$ cat config.mk
export PLATFORM = asap7
export DESIGN_NAME = x2050_ilc_hist_flat
export DESIGN_NICKNAME = d
export VERILOG_FILES = /design/src/rtl/x2050_ilc_hist_if.sv /design/src/rtl/x2050_ilc_hist.sv /design/src/flat_wrapper.sv
export SDC_FILE = /design/constraint.sdc
export NUM_CORES = 1
export LEC_CHECK = 0
export ABC_AREA = 0
export ABC_CLOCK_PERIOD_IN_PS = 960
export BUFFER_PORTS_ARGS = -buffer_cell BUFx2_ASAP7_75t_R
export CAP_MARGIN = 30
export CORE_AREA = 1 1 6.3 7.8
export CORNER = WC
export CTS_BUF_LIST = BUFx4_ASAP7_75t_R BUFx8_ASAP7_75t_R
export DETAILED_ROUTE_END_ITERATION = 16
export DIE_AREA = 0 0 7.3 8.8
export PLACE_DENSITY = 0.84
export SLEW_MARGIN = 25
export SYNTH_ARGS = -nofsm -noshare
export SYNTH_HDL_FRONTEND = slang
export SYNTH_SLANG_ARGS = --single-unit
$ cat constraint.sdc
# times in ps, capacitances in fF
create_clock -name i_clk -period 960 [get_ports i_clk]
set_clock_uncertainty 10 [all_clocks]
set_input_delay 240 -clock i_clk [delete_from_list [all_inputs] [get_ports i_clk]]
set_output_delay 240 -clock i_clk [all_outputs]
set_load 2 [all_outputs]
$ cat src/rtl/x2050_ilc_hist_if.sv
// Signal bundle for the ILC history block: ROS controls in, ILC and history FIFO state out.
interface x2050_ilc_hist_if #(
  parameter int unsigned DEPTH = 4
);
  localparam int unsigned CntW = $clog2(DEPTH + 1);

  logic            i_ros_advance;
  logic [4:0]      i_tr;
  logic [31:0]     i_t_reg;
  logic            i_ex_target;
  logic            i_int_take;
  logic            i_int_ilc0;
  logic            i_hist_rd;
  logic            i_hist_clr;
  logic [1:0]      o_ilc;
  logic [1:0]      o_old_ilc;
  logic [1:0]      o_hist_data;
  logic            o_hist_valid;
  logic [CntW-1:0] o_hist_count;
  logic            o_hist_ovf;

  modport master (
    output i_ros_advance, i_tr, i_t_reg, i_ex_target, i_int_take, i_int_ilc0,
    output i_hist_rd, i_hist_clr,
    input  o_ilc, o_old_ilc, o_hist_data, o_hist_valid, o_hist_count, o_hist_ovf
  );

  modport slave (
    input  i_ros_advance, i_tr, i_t_reg, i_ex_target, i_int_take, i_int_ilc0,
    input  i_hist_rd, i_hist_clr,
    output o_ilc, o_old_ilc, o_hist_data, o_hist_valid, o_hist_count, o_hist_ovf
  );
endinterface

$ cat src/rtl/x2050_ilc_hist.sv
// Instruction-length-code tracker: captures ILC from the opcode class, keeps the old-PSW ILC
// across interrupt swaps, and logs captured ILCs in a lossy circular history FIFO.
module x2050_ilc_hist #(
  parameter int unsigned DEPTH       = 4,
  parameter logic [4:0]  CAPTURE_TR  = 5'd25,
  parameter bit          EX_SUPPRESS = 1'b1
) (
  input logic               i_clk,
  input logic               i_reset_n,
  x2050_ilc_hist_if.slave   bus
);
  localparam int unsigned     PtrW = $clog2(DEPTH);
  localparam int unsigned     CntW = $clog2(DEPTH + 1);
  localparam logic [CntW-1:0] Full = CntW'(DEPTH);

  logic [1:0]      ilc_q, ilc_d;
  logic [1:0]      old_ilc_q, old_ilc_d;
  logic [PtrW-1:0] wr_ptr_q, wr_ptr_d;
  logic [PtrW-1:0] rd_ptr_q, rd_ptr_d;
  logic [CntW-1:0] count_q, count_d;
  logic            ovf_q, ovf_d;
  logic [1:0]      mem_q [DEPTH];

  logic       b0, b1;
  logic [1:0] next_ilc;
  logic       capture, swap, push, pop, full, drop;
  logic       unused_t_reg;

  assign b0       = bus.i_t_reg[31];
  assign b1       = bus.i_t_reg[30];
  assign next_ilc = {b0 | b1, ~(b0 ^ b1)};
  assign unused_t_reg = ^bus.i_t_reg[29:0];

  assign capture = bus.i_ros_advance & (bus.i_tr == CAPTURE_TR)
                 & ~(EX_SUPPRESS & bus.i_ex_target);
  assign swap    = bus.i_ros_advance & bus.i_int_take;
  assign full    = (count_q == Full);
  assign push    = capture & ~bus.i_hist_clr;
  assign pop     = bus.i_hist_rd & (count_q != '0) & ~bus.i_hist_clr;
  // A push into a full FIFO without a pop evicts the oldest entry.
  assign drop    = push & full & ~pop;

  always_comb begin
    ilc_d     = capture ? next_ilc : ilc_q;
    old_ilc_d = old_ilc_q;
    wr_ptr_d  = wr_ptr_q;
    rd_ptr_d  = rd_ptr_q;
    count_d   = count_q;
    ovf_d     = ovf_q;
    // Swap records the pre-edge ILC, so a same-cycle capture is not seen here.
    if (swap) begin
      old_ilc_d = bus.i_int_ilc0 ? 2'b00 : ilc_q;
    end
    if (bus.i_hist_clr) begin
      wr_ptr_d = '0;
      rd_ptr_d = '0;
      count_d  = '0;
      ovf_d    = 1'b0;
    end else begin
      if (push) begin
        wr_ptr_d = wr_ptr_q + 1'b1;
      end
      if (pop || drop) begin
        rd_ptr_d = rd_ptr_q + 1'b1;
      end
      if (push && !pop && !full) begin
        count_d = count_q + 1'b1;
      end else if (pop && !push) begin
        count_d = count_q - 1'b1;
      end
      if (drop) begin
        ovf_d = 1'b1;
      end
    end
  end

  always_ff @(posedge i_clk or negedge i_reset_n) begin
    if (!i_reset_n) begin
      ilc_q     <= 2'b00;
      old_ilc_q <= 2'b00;
      wr_ptr_q  <= '0;
      rd_ptr_q  <= '0;
      count_q   <= '0;
      ovf_q     <= 1'b0;
    end else begin
      ilc_q     <= ilc_d;
      old_ilc_q <= old_ilc_d;
      wr_ptr_q  <= wr_ptr_d;
      rd_ptr_q  <= rd_ptr_d;
      count_q   <= count_d;
      ovf_q     <= ovf_d;
    end
  end

  always_ff @(posedge i_clk) begin
    if (push) begin
      mem_q[wr_ptr_q] <= next_ilc;
    end
  end

  assign bus.o_ilc        = ilc_q;
  assign bus.o_old_ilc    = old_ilc_q;
  assign bus.o_hist_valid = (count_q != '0);
  assign bus.o_hist_data  = (count_q != '0) ? mem_q[rd_ptr_q] : 2'b00;
  assign bus.o_hist_count = count_q;
  assign bus.o_hist_ovf   = ovf_q;
endmodule

$ cat src/flat_wrapper.sv
// flat-port wrapper written by rule: the top's interface ports become plain ports
module x2050_ilc_hist_flat 
#(
  parameter int unsigned DEPTH       = 4,
  parameter logic [4:0]  CAPTURE_TR  = 5'd25,
  parameter bit          EX_SUPPRESS = 1'b1
)
  (i_clk, i_reset_n, bus_i_ros_advance, bus_i_tr, bus_i_t_reg, bus_i_ex_target, bus_i_int_take, bus_i_int_ilc0, bus_i_hist_rd, bus_i_hist_clr, bus_o_ilc, bus_o_old_ilc, bus_o_hist_data, bus_o_hist_valid, bus_o_hist_count, bus_o_hist_ovf);
  x2050_ilc_hist_if #(.DEPTH(DEPTH)) bus_i ();
  input logic i_clk;
  input logic i_reset_n;
  input wire logic [$bits(bus_i.i_ros_advance)-1:0] bus_i_ros_advance;
  input wire logic [$bits(bus_i.i_tr)-1:0] bus_i_tr;
  input wire logic [$bits(bus_i.i_t_reg)-1:0] bus_i_t_reg;
  input wire logic [$bits(bus_i.i_ex_target)-1:0] bus_i_ex_target;
  input wire logic [$bits(bus_i.i_int_take)-1:0] bus_i_int_take;
  input wire logic [$bits(bus_i.i_int_ilc0)-1:0] bus_i_int_ilc0;
  input wire logic [$bits(bus_i.i_hist_rd)-1:0] bus_i_hist_rd;
  input wire logic [$bits(bus_i.i_hist_clr)-1:0] bus_i_hist_clr;
  output wire logic [$bits(bus_i.o_ilc)-1:0] bus_o_ilc;
  output wire logic [$bits(bus_i.o_old_ilc)-1:0] bus_o_old_ilc;
  output wire logic [$bits(bus_i.o_hist_data)-1:0] bus_o_hist_data;
  output wire logic [$bits(bus_i.o_hist_valid)-1:0] bus_o_hist_valid;
  output wire logic [$bits(bus_i.o_hist_count)-1:0] bus_o_hist_count;
  output wire logic [$bits(bus_i.o_hist_ovf)-1:0] bus_o_hist_ovf;
  assign bus_i.i_ros_advance = bus_i_ros_advance;
  assign bus_i.i_tr = bus_i_tr;
  assign bus_i.i_t_reg = bus_i_t_reg;
  assign bus_i.i_ex_target = bus_i_ex_target;
  assign bus_i.i_int_take = bus_i_int_take;
  assign bus_i.i_int_ilc0 = bus_i_int_ilc0;
  assign bus_i.i_hist_rd = bus_i_hist_rd;
  assign bus_i.i_hist_clr = bus_i_hist_clr;
  assign bus_o_ilc = bus_i.o_ilc;
  assign bus_o_old_ilc = bus_i.o_old_ilc;
  assign bus_o_hist_data = bus_i.o_hist_data;
  assign bus_o_hist_valid = bus_i.o_hist_valid;
  assign bus_o_hist_count = bus_i.o_hist_count;
  assign bus_o_hist_ovf = bus_i.o_hist_ovf;
  x2050_ilc_hist #(.DEPTH(DEPTH), .CAPTURE_TR(CAPTURE_TR), .EX_SUPPRESS(EX_SUPPRESS)) u_core (.i_clk(i_clk), .i_reset_n(i_reset_n), .bus(bus_i));
endmodule
$ cat asap7_excerpts/config.mk
# Some lines of asap7/config.mk
# The design's config.mk overrides what is set with ?=.
export DONT_USE_CELLS          = *x1p*_ASAP7* *xp*_ASAP7*
export DONT_USE_CELLS          += SDF* ICG*
export IO_PLACER_H             ?= M4
export IO_PLACER_V             ?= M5
export PLACE_DENSITY ?= 0.60
export MIN_ROUTING_LAYER       ?= M2
export MIN_CLK_ROUTING_LAYER   ?= M4
export MAX_ROUTING_LAYER       ?= M7
$ cat asap7_excerpts/tech.lef
# Some lines of asap7/lef/asap7_tech_1x_201209.lef
LAYER M1
  TYPE ROUTING ;
  DIRECTION VERTICAL ;
  PITCH 0.036 ;
  WIDTH 0.018 ;
END M1
LAYER M2
  TYPE ROUTING ;
  DIRECTION HORIZONTAL ;
  WIDTH 0.018 ;
  PITCH 0.045 0.036 ;
END M2
LAYER M3
  TYPE ROUTING ;
  DIRECTION VERTICAL ;
  PITCH 0.036 ;
  WIDTH 0.018 ;
END M3
LAYER M4
  TYPE ROUTING ;
  DIRECTION HORIZONTAL ;
  PITCH 0.048 ;
  WIDTH 0.024 ;
END M4
LAYER M5
  TYPE ROUTING ;
  DIRECTION VERTICAL ;
  PITCH 0.048 ;
  WIDTH 0.024 ;
END M5
LAYER M6
  TYPE ROUTING ;
  DIRECTION HORIZONTAL ;
  PITCH 0.064 ;
  WIDTH 0.032 ;
END M6
LAYER M7
  TYPE ROUTING ;
  DIRECTION VERTICAL ;
  PITCH 0.064 ;
  WIDTH 0.032 ;
  TYPE ROUTING ;
  DIRECTION VERTICAL ;
END M7
# Some lines of asap7/lef/asap7sc7p5t_28_R_1x_220121a.lef
SITE asap7sc7p5t
  CLASS CORE ;
  SIZE 0.054 BY 0.270 ;
END asap7sc7p5t
$ cat asap7_excerpts/setRC.tcl
# Some lines of asap7/setRC.tcl
# kohm/um and fF/um, for estimates until the routed wires are extracted.
set_layer_rc -layer M2 -resistance 4.62311E-02 -capacitance 1.84542E-01
set_layer_rc -layer M3 -resistance 3.63251E-02 -capacitance 1.53955E-01
set_layer_rc -layer M4 -resistance 2.03083E-02 -capacitance 1.89434E-01
set_layer_rc -layer M5 -resistance 1.93005E-02 -capacitance 1.71593E-01
set_layer_rc -layer M6 -resistance 1.18619E-02 -capacitance 1.76146E-01
set_layer_rc -layer M7 -resistance 1.25311E-02 -capacitance 1.47030E-01
set_wire_rc -signal -resistance 3.23151E-02 -capacitance 1.73323E-01
set_wire_rc -clock -resistance 5.13971E-02 -capacitance 1.44549E-01
$ cat asap7_excerpts/cells.lib
/* An excerpt, not the whole library; the values are those that the flow read. Cells: for some kinds
   of gate, the type with the most instances after synthesis of the first run. It also covers part
   of the worst setup path after synthesis of the first run. Delay tables are given for some arcs of
   that path, cut to the rows and columns near its slews and loads. Of an arc's conditions, only
   those that set its delay on the path are kept. Further tables are examples, with their first few
   index points only. All files have the units and conditions of the first. Everything else is left
   out. */
/* asap7/lib/NLDM/asap7sc7p5t_INVBUF_RVT_SS_nldm_220122.lib.gz */
library (asap7sc7p5t_INVBUF_RVT_SS_nldm_211120) {
  delay_model : table_lookup;
  capacitive_load_unit (1,ff);
  leakage_power_unit : "1pW";
  time_unit : "1ps";
  voltage_unit : "1V";
  nom_temperature : 100;
  nom_voltage : 0.63;
  operating_conditions (PVT_0P63V_100C) {
    process : 1;
    temperature : 100;
    voltage : 0.63;
  }
  lu_table_template (delay_template_7x7_x1) {
    variable_1 : input_net_transition;
    variable_2 : total_output_net_capacitance;
  }
  cell (INVx1_ASAP7_75t_R) {
    area : 0.04374;
    leakage_power () {
      value : 707.158;
    }
    pin (Y) {
      direction : output;
      function : "!A";
    }
    pin (A) {
      direction : input;
      capacitance : 0.578766;
    }
  }
  cell (INVx2_ASAP7_75t_R) {
    area : 0.05832;
    pin (Y) {
      direction : output;
      function : "!A";
      timing () {
        related_pin : "A";
        timing_sense : negative_unate;
        timing_type : combinational;
        cell_fall (delay_template_7x7_x1) {
          index_1 ("5, 10");
          index_2 ("1.44, 2.88, 5.76");
          values ( \
            "7.64839, 11.1772, 18.1694", \
            "9.46342, 13.0007, 20.0403" \
          );
        }
      }
    }
    pin (A) {
      direction : input;
      capacitance : 1.10936;
    }
  }
}
/* asap7/lib/NLDM/asap7sc7p5t_OA_RVT_SS_nldm_211120.lib.gz */
library (asap7sc7p5t_OA_RVT_SS_nldm_211120) {
  lu_table_template (delay_template_7x7_x1) {
    variable_1 : input_net_transition;
    variable_2 : total_output_net_capacitance;
  }
  power_lut_template (power_template_7x7_x1) {
    variable_1 : input_transition_time;
    variable_2 : total_output_net_capacitance;
  }
  cell (OA21x2_ASAP7_75t_R) {
    area : 0.10206;
    leakage_power () {
      value : 2495.68;
    }
    pin (Y) {
      direction : output;
      function : "(A1 * B) + (A2 * B)";
      timing () {
        related_pin : "B";
        timing_sense : positive_unate;
        timing_type : combinational;
        when : "(A1 * !A2)";
        cell_rise (delay_template_7x7_x1) {
          index_1 ("10, 20, 40");
          index_2 ("1.44, 2.88, 5.76");
          values ( \
            "32.7354, 38.5181, 48.6489", \
            "35.238, 41.0318, 51.1656", \
            "40.1875, 45.9779, 56.11" \
          );
        }
      }
      internal_power () {
        related_pin : "B";
        when : "(!A1 * A2)";
        rise_power (power_template_7x7_x1) {
          index_1 ("5, 10");
          index_2 ("1.44, 2.88");
          values ( \
            "0.137654, 0.143701", \
            "0.135728, 0.141562" \
          );
        }
      }
    }
    pin (A1) {
      direction : input;
      capacitance : 0.513005;
    }
    pin (A2) {
      direction : input;
      capacitance : 0.542924;
    }
    pin (B) {
      direction : input;
      capacitance : 0.531608;
    }
  }
}
/* asap7/lib/NLDM/asap7sc7p5t_SIMPLE_RVT_SS_nldm_211120.lib.gz */
library (asap7sc7p5t_SIMPLE_RVT_SS_nldm_211120) {
  lu_table_template (delay_template_7x7_x1) {
    variable_1 : input_net_transition;
    variable_2 : total_output_net_capacitance;
  }
  cell (NAND2x1_ASAP7_75t_R) {
    area : 0.08748;
    leakage_power () {
      value : 1019.9;
    }
    pin (Y) {
      direction : output;
      function : "(!A) + (!B)";
      timing () {
        related_pin : "B";
        timing_sense : negative_unate;
        timing_type : combinational;
        cell_rise (delay_template_7x7_x1) {
          index_1 ("20, 40, 80");
          index_2 ("0.72, 1.44, 2.88");
          values ( \
            "17.548, 22.3197, 31.8669", \
            "23.1055, 29.3877, 39.2225", \
            "30.7731, 39.3122, 52.6255" \
          );
        }
      }
    }
    pin (A) {
      direction : input;
      capacitance : 0.924899;
    }
    pin (B) {
      direction : input;
      capacitance : 0.924444;
    }
  }
  cell (OR4x1_ASAP7_75t_R) {
    area : 0.10206;
    pin (Y) {
      direction : output;
      function : "(A) + (B) + (C) + (D)";
      timing () {
        related_pin : "C";
        timing_sense : positive_unate;
        timing_type : combinational;
        cell_fall (delay_template_7x7_x1) {
          index_1 ("5, 10");
          index_2 ("2.88, 5.76, 11.52");
          values ( \
            "72.2673, 88.9718, 118.536", \
            "73.2411, 89.9646, 119.531" \
          );
        }
      }
    }
    pin (A) {
      direction : input;
      capacitance : 0.553988;
    }
    pin (B) {
      direction : input;
      capacitance : 0.50988;
    }
    pin (C) {
      direction : input;
      capacitance : 0.505853;
    }
    pin (D) {
      direction : input;
      capacitance : 0.524946;
    }
  }
  cell (OR5x1_ASAP7_75t_R) {
    area : 0.11664;
    pin (Y) {
      direction : output;
      function : "(A) + (B) + (C) + (D) + (E)";
      timing () {
        related_pin : "D";
        timing_sense : positive_unate;
        timing_type : combinational;
        cell_fall (delay_template_7x7_x1) {
          index_1 ("20, 40, 80");
          index_2 ("2.88, 5.76");
          values ( \
            "90.896, 108.955", \
            "94.1743, 112.245", \
            "99.8168, 117.873" \
          );
        }
      }
    }
    pin (A) {
      direction : input;
      capacitance : 0.483058;
    }
    pin (B) {
      direction : input;
      capacitance : 0.434739;
    }
    pin (C) {
      direction : input;
      capacitance : 0.433194;
    }
    pin (D) {
      direction : input;
      capacitance : 0.434474;
    }
    pin (E) {
      direction : input;
      capacitance : 0.47167;
    }
  }
}
### Word level (Yosys, flattened, before mapping)

Memories as Yosys holds them, arrays and structs flattened.
Index checks and enable logic that the tools add are counted.
W data, S select, Z words.

* logic and storage cells: 52
* memories: 1
* register bits after elaboration: 12
* input port bits: 45
* output and inout port bits: 11
* RAM bits: 8

Memory list
* u_core.mem_q: words 4, width 2, rd ports 1, clocked after memory_dff 0, wr ports 1, RTL line x2050_ilc_hist.sv:22 `logic [1:0] mem_q [DEPTH];`

* add/subtract/negate cells: 4
* equal/unequal tests: 2
* multiplexer cells: 13
* bitwise operators: 14
* reductions and logical operators: 12

Operator list (number)
* $mux W2: 6
* $mux W3: 3
* $and A1 B1 Y1: 8
* $reduce_bool A2 Y1: 3
* $reduce_bool A3 Y1: 2
* $eq A5 B5 Y1 const B: 1
* $add A2 B1 Y2 const B: 2
* $mux W1: 4
* $not A1 Y1: 4
* $add A3 B1 Y3 const B: 1
* $eq A3 B3 Y1 const B: 1
* $logic_and A1 B1 Y1: 3
* $logic_not A1 Y1: 3
* $sub A3 B1 Y3 const B: 1
* $logic_or A1 B1 Y1: 1
* $or A1 B1 Y1: 1
* $xor A1 B1 Y1: 1

### Longest topological paths before layout

Gate-level depths: netlist of the first run.

* depth in word-level cells: 9
* mapped depth: 6
* gate-level depth less buffers: 5

### Worst setup path before layout of the first run

No wires, ideal clock.

* path kind: in2reg
* start: in bus_i_ros_advance
* end: mem u_core.mem_q[0][1]
* setup slack: 445.5 ps
* setup time: 28.4 ps
* arrival: 476.1 ps
* stages: 5
* data required time: 921.6 ps
* buffers on the path: 0
* cell sequence: INVx2 OR4x1 OR5x1 NAND2x1 OA21x2

* word-level cells in the longest chain between the ends: 5

Ends and longest elaborated chain
* start, declared: RTL line flat_wrapper.sv:12 `input wire logic [$bits(bus_i.i_ros_advance)-1:0] bus_i_ros_advance;`
* $and A1 B1 Y1: RTL line x2050_ilc_hist.sv:34 `assign capture = bus.i_ros_advance & (bus.i_tr == CAPTURE_TR)`
* $and A1 B1 Y1: RTL line x2050_ilc_hist.sv:35 `& ~(EX_SUPPRESS & bus.i_ex_target);`
* $and A1 B1 Y1: RTL line x2050_ilc_hist.sv:38 `assign push = capture & ~bus.i_hist_clr;`
* $mux W1: RTL line x2050_ilc_hist.sv:96 `if (push) begin`
* $mux W1 (implied by the code): RTL line x2050_ilc_hist.sv:97 `mem_q[wr_ptr_q] <= next_ilc;`
* end, declared: RTL line x2050_ilc_hist.sv:22

Every way passes these cells.

### Final worst setup path of the first run

* start: reg u_core.rd_ptr_q[1]
* end: out bus_o_hist_data[0]

* word-level cells in the longest chain between the ends: 2

Ends and longest elaborated chain
* start, declared: RTL line x2050_ilc_hist.sv:19 `logic [PtrW-1:0] rd_ptr_q, rd_ptr_d;`
* start signal, assigned: RTL line x2050_ilc_hist.sv:89 `rd_ptr_q <= rd_ptr_d;`
* $mem_v2 Z4 W2
* $mux W2: RTL line x2050_ilc_hist.sv:104 `assign bus.o_hist_data = (count_q != '0) ? mem_q[rd_ptr_q] : 2'b00;`
* end, declared: RTL line flat_wrapper.sv:22 `output wire logic [$bits(bus_i.o_hist_data)-1:0] bus_o_hist_data;`

Every way passes these cells.

### The excerpt's cells in the synthesized netlist of the first run

Cells by type
* INVx1: number 18, area 0.787 µm²
* OA21x2: number 16, area 1.633 µm²
* NAND2x1: number 14, area 1.225 µm²
* OR5x1: number 4, area 0.467 µm²
* INVx2: number 3, area 0.175 µm²
* OR4x1: number 1, area 0.102 µm²
* other types (21): number 67, area 12.203 µm²
* all cells: number 123, area 16.592 µm²

### Worst setup path after synthesis of the first run, arc by arc

No wires, ideal clock.

* path kind: in2reg
* arrival at the input port: 240.0 ps

Arcs
* INVx2: timing arc A to Y, edges rise to fall, input slew 0.0 ps, fanout 1, load 0.51 fF, arc delay 3.5 ps, output arrival 243.5 ps
* OR4x1: timing arc C to Y, edges fall to fall, input slew 3.2 ps, fanout 9, load 4.22 fF, arc delay 79.7 ps, output arrival 323.2 ps
* OR5x1: timing arc D to Y, edges fall to fall, input slew 56.8 ps, fanout 4, load 2.90 fF, arc delay 96.7 ps, output arrival 419.9 ps
* NAND2x1: timing arc B to Y, edges fall to rise, input slew 49.3 ps, fanout 1, load 0.53 fF, arc delay 23.1 ps, output arrival 443.0 ps
* OA21x2: timing arc B to Y, edges rise to rise, input slew 26.3 ps, fanout 1, load 0.52 fF, arc delay 33.1 ps, output arrival 476.1 ps

* arrival: 476.1 ps
* data required time: 921.6 ps
* setup slack: 445.5 ps

==> impl_metrics.ini, run 1 <==
[run_status]
outcome = finished clean

[floorplan]
rows = 24
ios = 56
die_w_um = 7.30
initial_utilization_pct = 48.9
die_h_um = 8.80
coreArea_um2 = 33.9
design.die.area_um2 = 64.2

[layout]
nFillCells = 192
nNetsFinal = 207
drive_above_1_share_pct = 42.9
antennaDiodeCount = 0
syn_to_final_growth_pct = 23.3
regArea_um2 = 6.88
instances_no_fill = 209
multi_input_area_um2 = 8.49

[synth]
ys_ff_latch = 20
synth_area_um2 = 16.6
synth_adder_area_share_pct = 0
syn-instance-count = 123
synthXorXnorAreaFrac_pct = 2.90
yosys.area_share.simple_pct = 27.0
synth_seq_area_share_pct = 41.5
synth_comb_area_leader = simple AND/OR/NAND/NOR gates
syn_avg_cell_area_um2 = 0.135
ys_types = 27
synth_compound_area_share_pct = 21.3
yosysWarnings = 1

[power]
pwr_density_cell_nw_per_um2 = 2000
pwr-share-clk_pct = 26.6
peakVddDrop_v = 0.000821
power_mw = 0.0408
intPower_mw = 0.0276
switching_power_mw = 0.0130
power_frac_seq_pct = 45.2
switching_share_pct = 31.9
p_comb_share_pct = 28.2
cellLeakagePower_nw = 230

[worst_hold_path]
worstHoldStart = u_core.bus.o_old_ilc[1]
hp-class = flip-flop to flip-flop

[grt]
track_usage_pct = 5.99
grt_start_max_net_pins = 13
grt_overflow = 0
grt_pass1_vias = 1155
grt_pass1_wl_um = 493

[clock_tree]
cts_tree = built
cts_setup_buffers = 0
cts-resized-gates = 0
cts_inserted_buffers = 3
hold_buffers = 0
clk_path_buf_depth = 2
cts-root-buf = BUFx4
cts.clk_slew.worst_paths_ps = 35
clk_latency_ps = 74
cts_max_level = 1
cts.sinks = 20

[worst_setup_path]
reg2reg_to = u_core.bus.o_hist_count[2]
r2r_start = u_core.bus.o_hist_count[1]
crit_path_start_kind = flip-flop
crit_path_start = u_core.rd_ptr_q[1]
reg2reg_slack_ps = 553
worstPathMaxFanout = 10
arrival_ps = 378
cp-endpoint = bus_o_hist_data[0]
reg2regPathDepth = 5
critPathCaptureType = output pin
worstPathRequired_ps = 710
path_class = flip-flop to output pin

[placed_design]
dpl_worst_slack_ps = 386
place.gp.congestion = 0.480
portBuffers = 25
dp_hpwl_um = 246
dp_cells = 205

[route]
dr.first_iter.drc_count = 36
avgRoutedWirePerCell_um = 1.45
drc = 0
totalWireLength_um = 304
routed_via_density = 5.83
via_count = 1218
dr.pass1.iters = 2
ant_nets = 0

[timing]
setup_slack_ps = 332
tightestPinTransition_ps = 143
fin_crit_sh_pct = 65.4
max_freq_mhz = 1590
slew_violations = 0
hold_viol = 0
slew_headroom_pct = 55.2
rsz0062_at_grt = no
setup_viol = 0
period_needed_ps = 628
tns_ps = 0

[flow_run]
cap_violations = 0
routing by layer:
metal / global-route usage, % / wire length [um] / vias to the layer above
M7: 0 / 0 / -
M1: - / - / 486
M4: 2.03 / 28 / 15
M2: 12.2 / 103 / 659
M5: 2.61 / 14 / 0
M3: 12.3 / 158 / 58
M6: 0 / 0 / 0
cells by family (layout without fill, tap and decap cells):
| family | Yosys count | after routing |
|---|---|---|
| other | 1 | 12 |
| DFF | 20 | 20 |
| and+or+nand+nor | 43 | 43 |
| AOI/OAI and AO/OA | 33 | 33 |
| buffers and inverters | 23 | 50 |
| xor gates and xnor gates | 3 | 3 |
cell type report:
type	count	area share [%]
Multi-Input combinational cell	79	41.5
Sequential cell	20	33.6
Timing Repair Buffer	25	8.91
Tap cell	48	6.84
Inverter	21	4.70
Tie cell	12	2.57
Clock buffer	3	1.50
Clock inverter	1	0.356
cells in the mapped netlist:
| cell type | count | area, um2 |
|---|---|---|
| INVx2 | 3 | 0.175 |
| AOI21x1 | 3 | 0.350 |
| OR2x2 | 2 | 0.175 |
| OA211x2 | 9 | 1.05 |
| OR4x1 | 1 | 0.102 |
| NOR3x1 | 2 | 0.321 |
| INVx1 | 18 | 0.787 |
| OR3x1 | 3 | 0.262 |
| DFFHQNx1 | 8 | 2.33 |
| NAND3x2 | 1 | 0.292 |
| AO32x1 | 1 | 0.117 |
| XNOR2x2 | 3 | 0.481 |
| BUFx2 | 1 | 0.0729 |
| AND4x2 | 2 | 0.233 |
| AND3x1 | 5 | 0.437 |
| NAND2x1 | 14 | 1.22 |
| BUFx6f | 1 | 0.146 |
| NAND3x1 | 2 | 0.321 |
| TIEHIx1 | 1 | 0.0437 |
| OR5x1 | 4 | 0.467 |
| DFFASRHQNx1 | 12 | 4.55 |
| AO21x1 | 3 | 0.262 |
| AND2x2 | 4 | 0.350 |
| NOR2x1 | 1 | 0.0875 |
| AND4x1 | 2 | 0.204 |
| OA21x2 | 16 | 1.63 |
| OAI21x1 | 1 | 0.117 |
stage by stage:
| step | utilization [%] | cell area [um2] | hold WS (ps) |
|---|---|---|---|
| 3_5_place_dp | 59.1 | 20.1 | 76.1 |
| 4_1_cts | 60.3 | 20.5 | 75.6 |
| 3_3_place_gp | 59.1 | 20.1 | 73.5 |
| 5_1_grt | 60.3 | 20.5 | 79.7 |
| 6_report | 60.3 | 20.5 | 74.6 |
| 2_1_floorplan | - | 17.1 | 70.7 |
cell usage in the layout (no fill, tap or decap), types with 5 or more instances in the layout:
cell,Yosys,final
OA211x2,9,9
NAND2x1,14,14
BUFx2,1,25
TIEHIx1,1,12
AND3x1,5,5
OA21x2,16,16
INVx1,18,18
DFFASRHQNx1,12,12
DFFHQNx1,8,8
power by group through the flow:
| stage | clock network [mW] | logic (mW) | registers, mW |
|---|---|---|---|
| floorplan | 0 | 0.00842 | 0.0185 |
| global placement | 0 | 0.0113 | 0.0190 |
| detailed placement | 0 | 0.0115 | 0.0190 |
| CTS | 0.0110 | 0.0116 | 0.0185 |
| global route | 0.0115 | 0.0121 | 0.0185 |
| finish | 0.0108 | 0.0115 | 0.0185 |
worst max-delay path: stages, from the launching register on:
cell and delay, ps:
DFFASRHQNx1 147, NAND2x1 26, OA211x2 57, OA21x2 38, BUFx2 33
registers in the layout, indices dropped and copies added (netlist names):
name / cells
u_core.mem_q: 8
u_core.rd_ptr_q: 2
u_core.bus.o_ilc: 2
u_core.bus.o_old_ilc: 2
u_core.bus.o_hist_ovf: 1
u_core.wr_ptr_q: 2
u_core.bus.o_hist_count: 3
worst min-delay path by stage:
| stage | to | slack, ps | cells after the start |
|---|---|---|---|
| 5_1_grt | u_core.bus.o_old_ilc[0] | 80 | 1 |
| 6_report | u_core.bus.o_old_ilc[1] | 75 | 1 |
| 4_1_cts | u_core.bus.o_old_ilc[1] | 76 | 1 |
| 2_1_floorplan | u_core.bus.o_old_ilc[0] | 71 | 1 |
| 3_3_place_gp | u_core.bus.o_old_ilc[1] | 74 | 1 |
| 3_5_place_dp | u_core.bus.o_old_ilc[1] | 76 | 1 |
(Power assumes the default switching activity.)
==> run 2, diff against run 1 <==
Settings changed: ABC_CLOCK_PERIOD_IN_PS 960 to 568, CORE_AREA 1 1 6.3 7.8 to 1 1 6.6 8.1, DIE_AREA 0 0 7.3 8.8 to 0 0 7.6 9.1, PLACE_DENSITY 0.84 to 0.81.
Clock period 960 ps to 568 ps, I/O delays scaled along.
==> run 2 against run 1 <==
  * Clock-buffer cell count unchanged
  * Global-route usage down 0.25 points
  * Via count rose by 3.2%
  * Core utilization decreased by 7.6 points
  * Non-clock buffer count did not move
  * Final area grew 0.57%
  * Setup slack got worse by 290 ps
  * Critical path type unchanged
  * Highest routed layer unchanged
==> impl_metrics.ini, run 2 (synthesis gave the netlist of run 1 again) <==
[route]
totalWireLength_um = 316
wl_m3_um = 177
drc = 0
routed_via_density = 5.90
dr.pass1.iters = 2
wl_m2_um = 103
dr_wl_m4_um = 18
ant_nets = 0
via_count = 1257
avgRoutedWirePerCell_um = 1.48
dr.max_layer_used = M5
dr.first_iter.drc_count = 27

[clock_tree]
cts_max_level = 1
cts_inserted_buffers = 3
hold_buffers = 0
cts_tree = built
cts.sinks = 20
cts-root-buf = BUFx4
cts-resized-gates = 0
clk_latency_ps = 75
cts_setup_buffers = 0
clk_path_buf_depth = 2
cts.clk_slew.worst_paths_ps = 35

[layout]
syn_to_final_growth_pct = 24.0
final_common_cell = BUFx2
drive_above_1_share_pct = 42.9
antennaDiodeCount = 0
largest_register_ff_count = 8
nNetsFinal = 207
final_cell_mix = BUFx2, INVx1, OA21x2, NAND2x1
nFillCells = 206
final_core_util_pct = 52.7
fin_area_um2 = 20.6
regMostFlops = u_core.mem_q

[placed_design]
dp_hpwl_um = 259
place.gp.congestion = 0.498
portBuffers = 25
place_area_um2 = 20.2

[floorplan]
design.die.area_um2 = 69.2
die_w_um = 7.60
rows = 26
ios = 56
initial_utilization_pct = 42.5
die_h_um = 9.10
coreArea_um2 = 39.0

[timing]
slew_headroom_pct = 54.4
max_freq_mhz = 1890
worst_hold_slack_ps = 55.9
fin_crit_sh_pct = 93.3
period_needed_ps = 530
hold_viol = 0
tns_ps = 0
tightestPinTransition_ps = 146
slew_violations = 0
rsz0062_at_grt = no
setup_viol = 0

[worst_setup_path]
worstPathRequired_ps = 416
r2r_start = u_core.bus.o_hist_count[1]
path_class = flip-flop to output pin
critPathCaptureType = output pin
crit_path_start_kind = flip-flop
worstPathMaxFanout = 10
arrival_ps = 378
crit_path_start = u_core.rd_ptr_q[1]

[power]
power_mw = 0.0689
peakVddDrop_v = 0.00208
pwr_density_cell_nw_per_um2 = 3350
cellLeakagePower_nw = 230

[worst_hold_path]
hp-class = input pin to async pin

[grt]
grt_overflow = 0
track_usage_pct = 5.74
grt_start_max_net_pins = 13
grt_pass1_wl_um = 519
grt_pass1_vias = 1265

[flow_run]
cap_violations = 0

[run_status]
outcome = finished clean
run 2: cell counts in the layout (fill, tap and decap cells not counted):
No cell type changed its count.
run 2: worst max-delay path, cell delays in order (launching register included):
cell and delay, ps:
DFFASRHQNx1 148, NAND2x1 26, OA211x2 58, OA21x2 37, BUFx2 33
run 2: stage by stage:
step,cells,worst slack (ps)
after detailed placement,209,87.9
after global routing,213,29.0
after global placement,209,94.8
after floorplan,134,151
after CTS,213,39.8
final,213,38.0
run 2: power breakdown:
part	switching (mW)	leakage, nW	internal [mW]
clock	0.0102	6.01	0.00806
combinational	0.00944	172	0.00976
sequential	0.00234	51.3	0.0288
run 2: path summary, 6_finish.rpt:
path,end,slack [ps],depth (start not counted)
max,bus_o_hist_data[0],38,4
min,u_core.bus.o_ilc[1],56,1
max reg2reg,u_core.bus.o_hist_count[2],157,5
min reg2reg,u_core.bus.o_old_ilc[1],74,1
max in group asynchronous,u_core.bus.o_hist_count[1],467,1
min in group i_clk,u_core.bus.o_old_ilc[1],74,1
run 2: final cells by class:
| cell class | count | area, um2 | share of cell area (%) |
|---|---|---|---|
| multi-input combinational | 79 | 8.49 | 41.2 |
| sequential | 20 | 6.88 | 33.5 |
| clock buffer | 3 | 0.306 | 1.49 |
| tap | 52 | 1.52 | 7.37 |
| inverter | 21 | 0.962 | 4.68 |
| clock inverter | 1 | 0.0729 | 0.354 |
| timing repair buffer | 25 | 1.82 | 8.86 |
| tie | 12 | 0.525 | 2.55 |
run 2: metal layers:
metal  vias up  track usage (%)
M2         686             10.5
M7           -                0
M6           0                0
M3          63             13.4
M5           0             2.37
M1         486                -
M4          22             1.42
==> run 3, diff against run 2 <==
==> constraint.sdc (replaced) <==
# times in ps, capacitances in fF
create_clock -name i_clk -period 568 [get_ports i_clk]
set_clock_uncertainty 10 [all_clocks]
set_input_delay 28.4 -clock i_clk [delete_from_list [all_inputs] [get_ports i_clk]]
set_output_delay 28.4 -clock i_clk [all_outputs]
set_load 2 [all_outputs]
==> run 3 against run 2 <==
  * Combinational power increased by 5%
  * Clock-buffer cell count unchanged
  * Power increased by 1.7%
  * Critical path depth unchanged
  * Cell count increased by 4.2%
  * Global-route usage increased by 0.18 points
  * Register-to-register slack about the same
  * Via count increased by 1.4%
  * Largest power group unchanged
==> impl_metrics.ini, run 3 (synthesis gave the netlist of run 1 again) <==
[worst_hold_path]
hp-class = input pin to async pin

[power]
pwr_density_cell_nw_per_um2 = 3300
peakVddDrop_v = 0.00185
cellLeakagePower_nw = 239
power_mw = 0.0700

[timing]
hold_viol = 0
worst_hold_slack_ps = 10.5
slew_headroom_pct = 54.3
setup_viol = 0
tightestPinTransition_ps = 146
max_freq_mhz = 2400
setup_slack_ps = 151
period_needed_ps = 417
rsz0062_at_grt = no
slew_violations = 0
tns_ps = 0
fin_crit_sh_pct = 73.4

[route]
totalWireLength_um = 324
wl_m3_um = 181
wl_m2_um = 104
dr.max_layer_used = M5
dr.pass1.iters = 3
dr.first_iter.drc_count = 20
routed_via_density = 5.74
dr_wl_m4_um = 18
via_count = 1275
drc = 0
ant_nets = 0
avgRoutedWirePerCell_um = 1.46

[clock_tree]
cts_setup_buffers = 0
cts.sinks = 20
cts_inserted_buffers = 3
cts-resized-gates = 0
clk_path_buf_depth = 2
cts_tree = built
cts-root-buf = BUFx4
clk_latency_ps = 75
cts.clk_slew.worst_paths_ps = 36
hold_buffers = 9
cts_max_level = 1

[grt]
track_usage_pct = 5.92
grt_overflow = 0
grt_start_max_net_pins = 13
grt_pass1_vias = 1294
grt_pass1_wl_um = 534

[worst_setup_path]
r2r_start = u_core.bus.o_hist_count[1]
worstPathMaxFanout = 10
arrival_ps = 379
reg2reg_to = u_core.bus.o_hist_count[2]
worstPathRequired_ps = 530
crit_path_start_kind = flip-flop
cp_num_buf_inv = 1
crit_path_start = u_core.rd_ptr_q[1]
reg2regPathDepth = 5
path_class = flip-flop to output pin
critPathCaptureType = output pin
path_cells = NAND2x1 -> OA211x2 -> OA21x2 -> BUFx2
slowest_stage = DFFASRHQNx1
cpLargestDelayFamily = flip-flops
reg2reg_slack_ps = 159
slowest_delay_ps = 149

[placed_design]
dp_hpwl_um = 259
place.gp.congestion = 0.498
dp_cells = 209
place_area_um2 = 20.2
portBuffers = 25
dpl_worst_slack_ps = 162

[floorplan]
die_w_um = 7.60
coreArea_um2 = 39.0
design.die.area_um2 = 69.2
rows = 26
ios = 56
die_h_um = 9.10
initial_utilization_pct = 42.5

[layout]
fin_area_um2 = 21.2
syn_to_final_growth_pct = 27.9
nNetsFinal = 216
instances_no_fill = 222
antennaDiodeCount = 0
regMostFlops = u_core.mem_q
final_cell_mix = BUFx2, INVx1, OA21x2, NAND2x1
largest_register_ff_count = 8
final_core_util_pct = 54.4
final_common_cell = BUFx2
drive_above_1_share_pct = 45.9
nFillCells = 204

[run_status]
outcome = finished clean

[flow_run]
cap_violations = 0
## run 3: worst reg2reg max path, stage by stage (launching register included)
cell and delay (ps):
DFFASRHQNx1 142, NAND3x2 42, NAND2x1 37, AND4x2 71, OR2x2 37, AND4x1 45
## run 3: cell type report
cell class	instances	area, um2	area share (%)
clock buffers	3	0.306	1.44
clock inverters	1	0.0729	0.343
inverters	21	0.962	4.53
multi-input cells	79	8.49	40.0
flip-flops and latches	20	6.88	32.4
well taps	52	1.52	7.14
tie cells	12	0.525	2.47
repair buffers	34	2.48	11.7
## run 3: how the worst max path moves through the flow
stage	end	slack, ps	cells past startpoint
floorplan	u_core.bus.o_hist_count[2]	202	5
global placement	u_core.bus.o_hist_count[2]	167	5
detailed placement	u_core.bus.o_hist_count[2]	162	5
CTS	bus_o_hist_data[0]	153	4
global route	bus_o_hist_data[0]	143	4
finish	bus_o_hist_data[0]	151	4
## run 3: where the power goes
part / switching, mW / total, mW / leakage [nW] / internal, mW
Sequential: 0.00236 / 0.0312 / 51.3 / 0.0288
Clock: 0.0104 / 0.0185 / 6.01 / 0.00806
Combinational: 0.00965 / 0.0203 / 181 / 0.0105
## run 3: per-layer routing
| layer | vias to the layer above | GRT usage [%] |
|---|---|---|
| M1 | 504 | - |
| M2 | 691 | 10.9 |
| M3 | 57 | 13.9 |
| M4 | 23 | 1.36 |
| M5 | 0 | 2.31 |
| M6 | 0 | 0 |
| M7 | - | 0 |
